--- config.mk ---
export PLATFORM = asap7
export DESIGN_NAME = prog_clk_divider
export DESIGN_NICKNAME = d
export VERILOG_FILES = /design/src/rtl/prog_clk_divider.sv
export SDC_FILE = /design/constraint.sdc
export NUM_CORES = 1
export LEC_CHECK = 0
export BUFFER_PORTS_ARGS = -buffer_cell BUFx2_ASAP7_75t_R
export CORE_AREA = 1 1 22.3 22.5
export CORNER = BC
export CTS_CLUSTER_SIZE = 40
export DETAILED_ROUTE_END_ITERATION = 16
export DIE_AREA = 0 0 23.3 23.5
export RECOVER_POWER = 50
export SLEW_MARGIN = 25
export SYNTH_ARGS = -nofsm -noshare
export SYNTH_HDL_FRONTEND = slang
export SYNTH_SLANG_ARGS = --single-unit
--- constraint.sdc ---
# times in ps, capacitances in fF
create_clock -name clk_100mhz -period 280 [get_ports clk_100mhz]
set_input_delay 42 -clock clk_100mhz [delete_from_list [all_inputs] [get_ports clk_100mhz]]
set_output_delay 42 -clock clk_100mhz [all_outputs]
set_load 10 [all_outputs]
--- src/rtl/prog_clk_divider.sv ---
// Multi-channel programmable clock divider: each channel toggles clk_out every H[c] enabled cycles.
// Optional macro PROG_CLK_DIVIDER_TICK_EN adds a registered per-channel toggle pulse output.
module prog_clk_divider #(
    parameter int          NUM_CH       = 4,
    parameter int          CNT_WIDTH    = 26,
    parameter int unsigned DEFAULT_HALF = 2**25,
    localparam int         CH_W         = (NUM_CH > 1) ? $clog2(NUM_CH) : 1
) (
    input  logic                 clk_100mhz,
    input  logic                 rst,
    input  logic [NUM_CH-1:0]    en,
    input  logic                 sync_all,
    input  logic                 wr_en,
    input  logic [CH_W-1:0]      wr_ch,
    input  logic [CNT_WIDTH-1:0] wr_half,
    output logic [NUM_CH-1:0]    clk_out
`ifdef PROG_CLK_DIVIDER_TICK_EN
    ,
    output logic [NUM_CH-1:0]    tick
`endif
);

    localparam logic [CNT_WIDTH-1:0] DEF_HALF = CNT_WIDTH'(DEFAULT_HALF);
    localparam logic [CNT_WIDTH-1:0] ONE      = CNT_WIDTH'(1);

    logic [CNT_WIDTH-1:0] half_q [NUM_CH];
    logic [CNT_WIDTH-1:0] half_d [NUM_CH];
    logic [CNT_WIDTH-1:0] cnt_q  [NUM_CH];
    logic [CNT_WIDTH-1:0] cnt_d  [NUM_CH];
    logic [NUM_CH-1:0]    clk_out_q;
    logic [NUM_CH-1:0]    clk_out_d;
    logic [NUM_CH-1:0]    tick_d;
    logic                 wr_valid;

    // Out-of-range channel indices (possible when NUM_CH is not a power of two) are dropped.
    assign wr_valid = wr_en && (int'(wr_ch) < NUM_CH);

    always_comb begin
        half_d    = half_q;
        cnt_d     = cnt_q;
        clk_out_d = clk_out_q;
        tick_d    = '0;
        for (int c = 0; c < NUM_CH; c++) begin
            // A restart (write or sync) takes precedence over a wrap, so it never toggles.
            if (sync_all || (wr_valid && (int'(wr_ch) == c))) begin
                if (wr_valid && (int'(wr_ch) == c)) begin
                    half_d[c] = wr_half;
                end
                cnt_d[c]     = '0;
                clk_out_d[c] = 1'b0;
            end else if (half_q[c] == '0) begin
                cnt_d[c]     = '0;
                clk_out_d[c] = 1'b0;
            end else if (en[c]) begin
                if (cnt_q[c] == half_q[c] - ONE) begin
                    cnt_d[c]     = '0;
                    clk_out_d[c] = ~clk_out_q[c];
                    tick_d[c]    = 1'b1;
                end else begin
                    cnt_d[c] = cnt_q[c] + ONE;
                end
            end
        end
    end

    always_ff @(posedge clk_100mhz) begin
        if (rst) begin
            half_q    <= '{default: DEF_HALF};
            cnt_q     <= '{default: '0};
            clk_out_q <= '0;
        end else begin
            half_q    <= half_d;
            cnt_q     <= cnt_d;
            clk_out_q <= clk_out_d;
        end
    end

    assign clk_out = clk_out_q;

`ifdef PROG_CLK_DIVIDER_TICK_EN
    logic [NUM_CH-1:0] tick_q;

    always_ff @(posedge clk_100mhz) begin
        if (rst) begin
            tick_q <= '0;
        end else begin
            tick_q <= tick_d;
        end
    end

    assign tick = tick_q;
`else
    logic unused_tick;
    assign unused_tick = ^tick_d;
`endif

endmodule

==> impl_metrics.ini, run 1 <==
[sta]
setup_viol = 5
hold_slack_ps = 6.04
fin_crit_sh = 1.01
finalHoldViolCount = 0
setup_ws_ps = -2.01
max_clock_freq_ghz = 3.55
worst_pin_slew_ps = 171
slew_headroom = 0.467
final_max_slew_viol_count = 0
clock_skew_ps = 7.38
fin_crit_ps = 282
rsz0062_at_grt = true

[power_and_ir_drop]
combPwrFrac = 0.243
power.share.switching = 0.261
ir_drop_v = 0.00920
seqPwrFrac = 0.427
finalPower_mw = 2.83
p_int_mw = 2.09
powerDensity_nw_per_um2 = 13600
p_leak_nw = 152
clkPwrFrac = 0.330
switching_power_mw = 0.740

[die]
die_h_microns = 23.5
die_w_microns = 23.3
die_area_sq_um = 548
core_area_sq_um = 453
rows = 79
design.portCount = 40
start_util = 0.397

[cells_and_area]
num-fill-cells = 2241
diodes = 0
area_growth_pct = 15.9
fin_nets = 1535
final_cell_mix = 209 x DFFHQNx1, 177 x BUFx3, 142 x NAND2x1
multi_input_area_sq_um = 113
area.sequential_sq_um = 61.9
drive_above_1_share = 0.472
design_area_sq_um = 208
final_common_cell = DFFHQNx1

[synthesis]
yosys.area_share.xor_xnor = 0.171
postSynthNetCount = 1351
yosysTopAreaCellShare = 0.344
synthFlopType = DFFHQNx1
synth_simple_gate_area_frac = 0.317
syn-mean-instance-area_sq_um = 0.137
synth_cell_types = 34
yosysSeqAreaShare = 0.344
syn_inst = 1315
synth_comb_area_leader = simple AND/OR/NAND/NOR gates
synth_top_area_cell = DFFHQNx1
synth_area_sq_um = 180
synthAdderAreaFrac = 0
synth-seq-cells = 212
yosys_warnings = 1
async_flop_share = 0
synth-compound-area-share = 0.124
synth_area_leaders = DFFHQNx1 34%, XNOR2x2 11%, OA211x2 7.0%

[outcome]
failed_checks = setup timing
outcome = finished, violations left

[cts]
h-tree-depth = 1
clk_root_buffer_cell = BUFx8
clk_pin_slew_ps = 15
clock-sinks = 212
tritoncts = built
hold_buffers = 0
clk_path_buf_depth = 3
clk_latency_ps = 65
cts_inserted_buffers = 14

[critical_path]
cpPeakStageDelay_ps = 44
r2r_setup_slack_ps = -2
critPathSlowestCell = OR5x2
path_class = flip-flop to flip-flop
cp.buffers_inverters = 0
critical_path.startpoint_type = flip-flop
crit_fanout = 5
crit_path_end_kind = flip-flop
crit_required_ps = 332
cp_cell_sequence = AND4x1 > AND4x2 > AND5x2 > XNOR2x2 > OR5x1 > OR5x2 > XNOR2x2 > AND2x2
critical_path.top_delay_family = simple AND/OR/NAND/NOR gates
worstPathArrival_ps = 334
critPathMostFrequentCell = XNOR2x2

[placement]
gp_congestion = 0.567
dp_hpwl_microns = 2850
postPlaceCellArea_sq_um = 199
placement.io_buffers = 39
pre_cts_ws_ps = -7.59

[route]
final_antenna_net_count = 0
wl_m2_microns = 1620
drc = 0
vias = 12600
viasPerCell = 7.55
wl_m3_microns = 1880
wire_per_inst_microns = 2.28
dr.pass1.iters = 4
routed.top_layer = M5
route.m4.wl_microns = 242
wirelength_microns = 3790
first_iter_violations = 284

[global_routing]
grt_pass1_wl_microns = 5880
grt.total_usage = 0.0820
grt_max_degree = 50
grt-ovfl-total = 0
grt_pass1_vias = 11500

[run]
drv_cap = 0

[min_path]
hold_path_class = input pin to flip-flop
## state kept, by name, summed over array words and instances (netlist names)
signal   count
clk_out      4
cnt_q      104
half_q     104
## power groups by stage
stage               registers, mW  logic (mW)  clock network, mW
finish                       1.21       0.689              0.935
global route                 1.21       0.716              0.978
CTS                          1.21       0.661              0.946
detailed placement           1.25       0.650                  0
global placement             1.25       0.648                  0
floorplan                    1.26       0.520                  0
## worst paths after layout
kind,from,to,cells past startpoint
hold / removal,wr_half[19],half_q[97]$_SDFFE_PP0P_,2
hold reg to reg,cnt_q[27]$_SDFFE_PP0P_,cnt_q[27]$_SDFFE_PP0P_,2
setup / recovery,half_q[16]$_SDFFE_PP0P_,clk_out[3]$_SDFFE_PP0P_,8
setup reg to reg,half_q[16]$_SDFFE_PP0P_,clk_out[3]$_SDFFE_PP0P_,8
## kinds of logic (layout without fill, tap and decap cells)
| group | after synthesis | count (layout) |
|---|---|---|
| xor gates and xnor gates | 192 | 192 |
| AOI/OAI and AO/OA | 193 | 193 |
| and+or+nand+nor | 597 | 600 |
| buffers and inverters | 121 | 310 |
| DFF | 212 | 212 |
## worst reg2reg max path, delay by kind of cell (launching register included)
kind             cells  stage delay (ps)
XOR/XNOR             2               50
AND/OR/NAND/NOR      6              179
flip-flops           1               42
## metrics by stage
step / cells / util / setup TNS [ps]
floorplan: 1315 / - / -179
global placement: 1621 / 0.440 / -34.8
detailed placement: 1621 / 0.440 / -68.2
CTS: 1651 / 0.454 / -2.68
global route: 1665 / 0.460 / -60.6
finish: 1665 / 0.460 / -4.02
## per-layer routing
metal  global-route usage  up-vias
M1                      -     5033
M2                  0.204     7044
M3                  0.169      457
M4                 0.0152       34
M5                0.00977        0
M6                      0        0
M7                      0        -
## synthesized netlist by cell type, types with 7 or more instances
cell type,count
AND2x2,50
AND3x1,120
AND3x2,7
AND4x1,42
AND5x1,26
AO21x1,23
AOI21x1,14
BUFx2,54
BUFx3,14
DFFHQNx1,212
INVx1,50
NAND2x1,142
NAND3x1,11
NOR2x1,21
OA211x2,107
OA21x2,11
OAI21x1,29
OR2x2,35
OR3x1,71
OR4x1,40
OR5x1,17
XNOR2x2,126
XOR2x2,66
## cell type report
| cell class | instances | share of cell area |
|---|---|---|
| timing repair buffer | 236 | 0.0996 |
| inverter | 50 | 0.0105 |
| clock inverter | 3 | 0.00126 |
| multi-input combinational | 985 | 0.545 |
| sequential | 212 | 0.297 |
| clock buffer | 21 | 0.0247 |
| tap | 158 | 0.0221 |
## timing repair
item	CTS	global route
pin swaps	14	28
resized for setup	9	20
setup endpoints to repair	26	75
endpoints found under the hold margin	0	0
setup buffers	3	12
cloned	3	2
Power figures use the tool's default switching activity.
==> run 2: changes to the inputs <==
- CTS_BUF_LIST: default -> BUFx16f_ASAP7_75t_R
==> impl_metrics.ini, run 2 (synthesized netlist as in run 1, its figures left out) <==
[outcome]
outcome = finished, violations left
failed_checks = setup timing

[placement]
placement.io_buffers = 39
pre_cts_ws_ps = -7.59
placedCellCount = 1621
gp_congestion = 0.567
dp_hpwl_microns = 2850

[global_routing]
grt-ovfl-total = 0
grt.total_usage = 0.0821
grt_pass1_vias = 11500
grt_pass1_wl_microns = 5890
grt_max_degree = 50

[power_and_ir_drop]
ir_drop_v = 0.00925
powerDensity_nw_per_um2 = 13600
finalPower_mw = 2.83
p_leak_nw = 152

[die]
design.portCount = 40
die_w_microns = 23.3
start_util = 0.397
rows = 79
die_h_microns = 23.5
core_area_sq_um = 453
die_area_sq_um = 548

[cts]
clk_latency_ps = 57
tritoncts = built
clk_root_buffer_cell = BUFx16f
clock-sinks = 212
clk_path_buf_depth = 3
clk_pin_slew_ps = 17
h-tree-depth = 1
cts_inserted_buffers = 14

[run]
drv_cap = 0

[route]
drc = 0
wire_per_inst_microns = 2.28
final_antenna_net_count = 0
dr.pass1.iters = 4
wirelength_microns = 3800
viasPerCell = 7.54
first_iter_violations = 246
vias = 12500

[critical_path]
critical_path.startpoint_type = flip-flop
crit_path_end_kind = flip-flop
r2r_setup_slack_ps = -4
crit_required_ps = 331
path_class = flip-flop to flip-flop
worstPathArrival_ps = 335
crit_fanout = 9

[sta]
worst_pin_slew_ps = 165
finalHoldViolCount = 0
slew_headroom = 0.486
setup_ws_ps = -3.92
clock_skew_ps = 7.95
final_max_slew_viol_count = 0
fin_crit_sh = 1.01
max_clock_freq_ghz = 3.52
fin_crit_ps = 284
rsz0062_at_grt = true
tns_ps = -5.85
setup_viol = 5

[cells_and_area]
final_cell_mix = 209 x DFFHQNx1, 176 x BUFx3, 142 x NAND2x1
area_growth_pct = 15.7
final_common_cell = DFFHQNx1
diodes = 0
drive_above_1_share = 0.469
fin_nets = 1533
finish.utilization = 0.459
instances_no_fill = 1663

[min_path]
hold_path_class = input pin to flip-flop
run 2: path summary, 6_finish.rpt:
| check | startpoint | end | depth (start not counted) |
|---|---|---|---|
| setup / recovery | half_q[55]$_SDFFE_PP0P_ | clk_out[1]$_SDFFE_PP0P_ | 10 |
| hold reg to reg | cnt_q[27]$_SDFFE_PP0P_ | cnt_q[27]$_SDFFE_PP0P_ | 2 |
| hold / removal | wr_half[19] | half_q[97]$_SDFFE_PP0P_ | 2 |
| setup reg to reg | half_q[55]$_SDFFE_PP0P_ | clk_out[1]$_SDFFE_PP0P_ | 10 |
run 2: area by class of cell:
| class | count | area [sq um] |
|---|---|---|
| Fill cell | 2235 | 245 |
| Multi-Input combinational cell | 985 | 113 |
| Sequential cell | 212 | 61.9 |
| Timing Repair Buffer | 234 | 20.6 |
| Clock buffer | 15 | 4.81 |
| Tap cell | 158 | 4.61 |
| Inverter | 50 | 2.19 |
| Clock inverter | 9 | 0.554 |
run 2: repair_timing:
action,CTS,global route
endpoints found under the setup margin,24,77
gates cloned,3,3
gates resized for setup,9,20
pin swaps,12,29
hold buffers,0,0
setup buffers,3,9
run 2: layer usage:
metal,track usage,wire (microns)
M7,0,0
M6,0,0
M5,0.0101,62
M4,0.0151,242
M3,0.169,1870
M2,0.204,1620
run 2: per-stage QoR:
stage,hold WS (ps),instance area (sq um)
final,13.6,208
after detailed placement,49.8,199
after CTS,11.2,206
after global placement,49.6,199
after floorplan,46.2,182
after global routing,11.7,208
run 2: power breakdown:
part           internal (mW)  switching [mW]
Sequential              1.18          0.0287
Clock                  0.501           0.434
Combinational          0.401           0.286
run 2: critical path, cell delays in order (launching register included):
cell and delay (ps):
DFFHQNx1 42, AND5x2 38, BUFx6f 16, AND5x2 22, XNOR2x2 25, OR3x1 19, OR5x1 33, OR4x2 39
BUFx4f 21, NAND3x1 15, NAND2x1 7
==> run 3: changes to the inputs <==
- TNS_END_PERCENT: default -> 10
==> impl_metrics.ini, run 3 (synthesized netlist as in run 1, its figures left out) <==
[outcome]
outcome = finished, violations left
failed_checks = setup timing

[critical_path]
path_class = flip-flop to flip-flop
crit_fanout = 17
crit_required_ps = 328
startpoint = half_q[1]$_SDFFE_PP0P_
critical_path.startpoint_type = flip-flop
rr_endpoint = cnt_q[25]$_SDFFE_PP0P_
reg2reg_from = half_q[1]$_SDFFE_PP0P_
cp_cell_sequence = AND5x2 > AND2x4 > BUFx6f > AND4x1 > XNOR2x2 > OR4x1 > OR5x1 > AND2x6 > AND2x2
critical_path.top_delay_family = simple AND/OR/NAND/NOR gates
crit_path_end_kind = flip-flop
r2r_setup_slack_ps = -1
critPathSlowestCell = DFFHQNx1
worstPathArrival_ps = 330
cp.buffers_inverters = 1
cpPeakStageDelay_ps = 44
reg2reg_depth = 9

[sta]
setup_viol = 1
finalHoldViolCount = 0
max_clock_freq_ghz = 3.55
worst_pin_slew_ps = 174
fin_crit_ps = 281
rsz0062_at_grt = true
fin_crit_sh = 1.01
tns_ps = -1.40
clock_skew_ps = 4.47
final_max_slew_viol_count = 0
slew_headroom = 0.456
setup_ws_ps = -1.40

[cells_and_area]
drive_above_1_share = 0.464
final_cell_mix = 211 x DFFHQNx1, 180 x BUFx3, 142 x NAND2x1
area.sequential_sq_um = 61.8
area_growth_pct = 15.4
design_area_sq_um = 207
multi_input_area_sq_um = 112
final_common_cell = DFFHQNx1
diodes = 0
num-fill-cells = 2207
fin_nets = 1535
finish.utilization = 0.458

[global_routing]
grt_max_degree = 61
use_m4 = 0.0122
grt_pass1_vias = 11500
use_m3 = 0.168
grtUsagem2 = 0.211
grt_pass1_wl_microns = 5900
grt.total_usage = 0.0830
grt-ovfl-total = 0
grt_busiest_layer = M2

[run]
drv_cap = 0

[cts]
h-tree-depth = 1
clk_root_buffer_cell = BUFx16f
clk_latency_ps = 55
clk_path_buf_depth = 3
hold_buffers = 0
clk_pin_slew_ps = 13
tritoncts = built
clock-sinks = 212
cts_inserted_buffers = 14

[placement]
dp_hpwl_microns = 2890
placement.io_buffers = 39
postPlaceCellArea_sq_um = 200
gp_congestion = 0.566
pre_cts_ws_ps = -5.15

[die]
die_area_sq_um = 548
rows = 79
die_w_microns = 23.3
core_area_sq_um = 453
design.portCount = 40
die_h_microns = 23.5
start_util = 0.397

[route]
final_antenna_net_count = 0
drc = 0
first_iter_violations = 260
viasPerCell = 7.53
vias = 12500
wire_per_inst_microns = 2.31
dr.pass1.iters = 5
wirelength_microns = 3850

[power_and_ir_drop]
power.share.switching = 0.264
finalPower_mw = 2.83
combPwrFrac = 0.241
p_int_mw = 2.08
p_leak_nw = 152
switching_power_mw = 0.747
ir_drop_v = 0.00709
seqPwrFrac = 0.428
clkPwrFrac = 0.331
powerDensity_nw_per_um2 = 13700

[min_path]
hold_path_class = input pin to flip-flop
min_to = half_q[77]$_SDFFE_PP1P_
hold_path_depth = 2
hp-start = rst
run 3: changes by cell type in the layout (fill, tap and decap cells not counted), sizes merged:
cell / before / now
INV: 59 / 57
BUF: 249 / 253
CKINVDC: 0 / 1
AND2: 58 / 56
run 3: repair_timing:
item	in CTS	in global routing
resized for setup	10	11
endpoints found under the setup margin	41	54
pin swaps	4	18
setup buffers	2	3
gates cloned	1	1
run 3: layout make-up:
class / instances / share of cell area
Clock buffer: 15 / 0.0232
Inverter: 50 / 0.0106
Clock inverter: 8 / 0.00352
Sequential cell: 212 / 0.298
Tap cell: 158 / 0.0222
Multi-Input combinational cell: 983 / 0.541
Timing Repair Buffer: 238 / 0.101
run 3: worst max path at each step:
stage / to / cells after the start / slack, ps
3_5_place_dp: clk_out[1]$_SDFFE_PP0P_ / 10 / -5
2_1_floorplan: cnt_q[103]$_SDFFE_PP0P_ / 9 / -14
4_1_cts: cnt_q[77]$_SDFFE_PP0P_ / 9 / -2
5_1_grt: clk_out[1]$_SDFFE_PP0P_ / 9 / -7
6_report: cnt_q[25]$_SDFFE_PP0P_ / 9 / -1
3_3_place_gp: clk_out[1]$_SDFFE_PP0P_ / 9 / -5
run 3: per-layer routing:
metal | share of wire | routed length, microns
M4 | 0.049 | 188
M6 | 0 | 0
M2 | 0.44 | 1700
M5 | 0.017 | 65
M3 | 0.49 | 1900
M7 | 0 | 0
run 3: per-stage QoR:
step	hold WS (ps)	cells
6_report	13.0	1664
5_1_grt	10.1	1664
2_1_floorplan	46.2	1315
3_5_place_dp	48.7	1634
4_1_cts	10.1	1660
3_3_place_gp	48.7	1634
run 3: worst register-to-register path, delay by kind of cell, from the launching register on:
family | cells | stage delay (ps)
XOR/XNOR | 1 | 25
buffers and inverters | 1 | 18
flip-flops | 1 | 44
AND/OR/NAND/NOR | 7 | 190
run 3: power groups by stage:
stage / combinational (mW) / sequential (mW) / clock, mW
2_1_floorplan: 0.515 / 1.26 / 0
3_3_place_gp: 0.663 / 1.25 / 0
3_5_place_dp: 0.665 / 1.25 / 0
4_1_cts: 0.672 / 1.21 / 0.945
5_1_grt: 0.709 / 1.21 / 0.977
6_report: 0.683 / 1.21 / 0.936
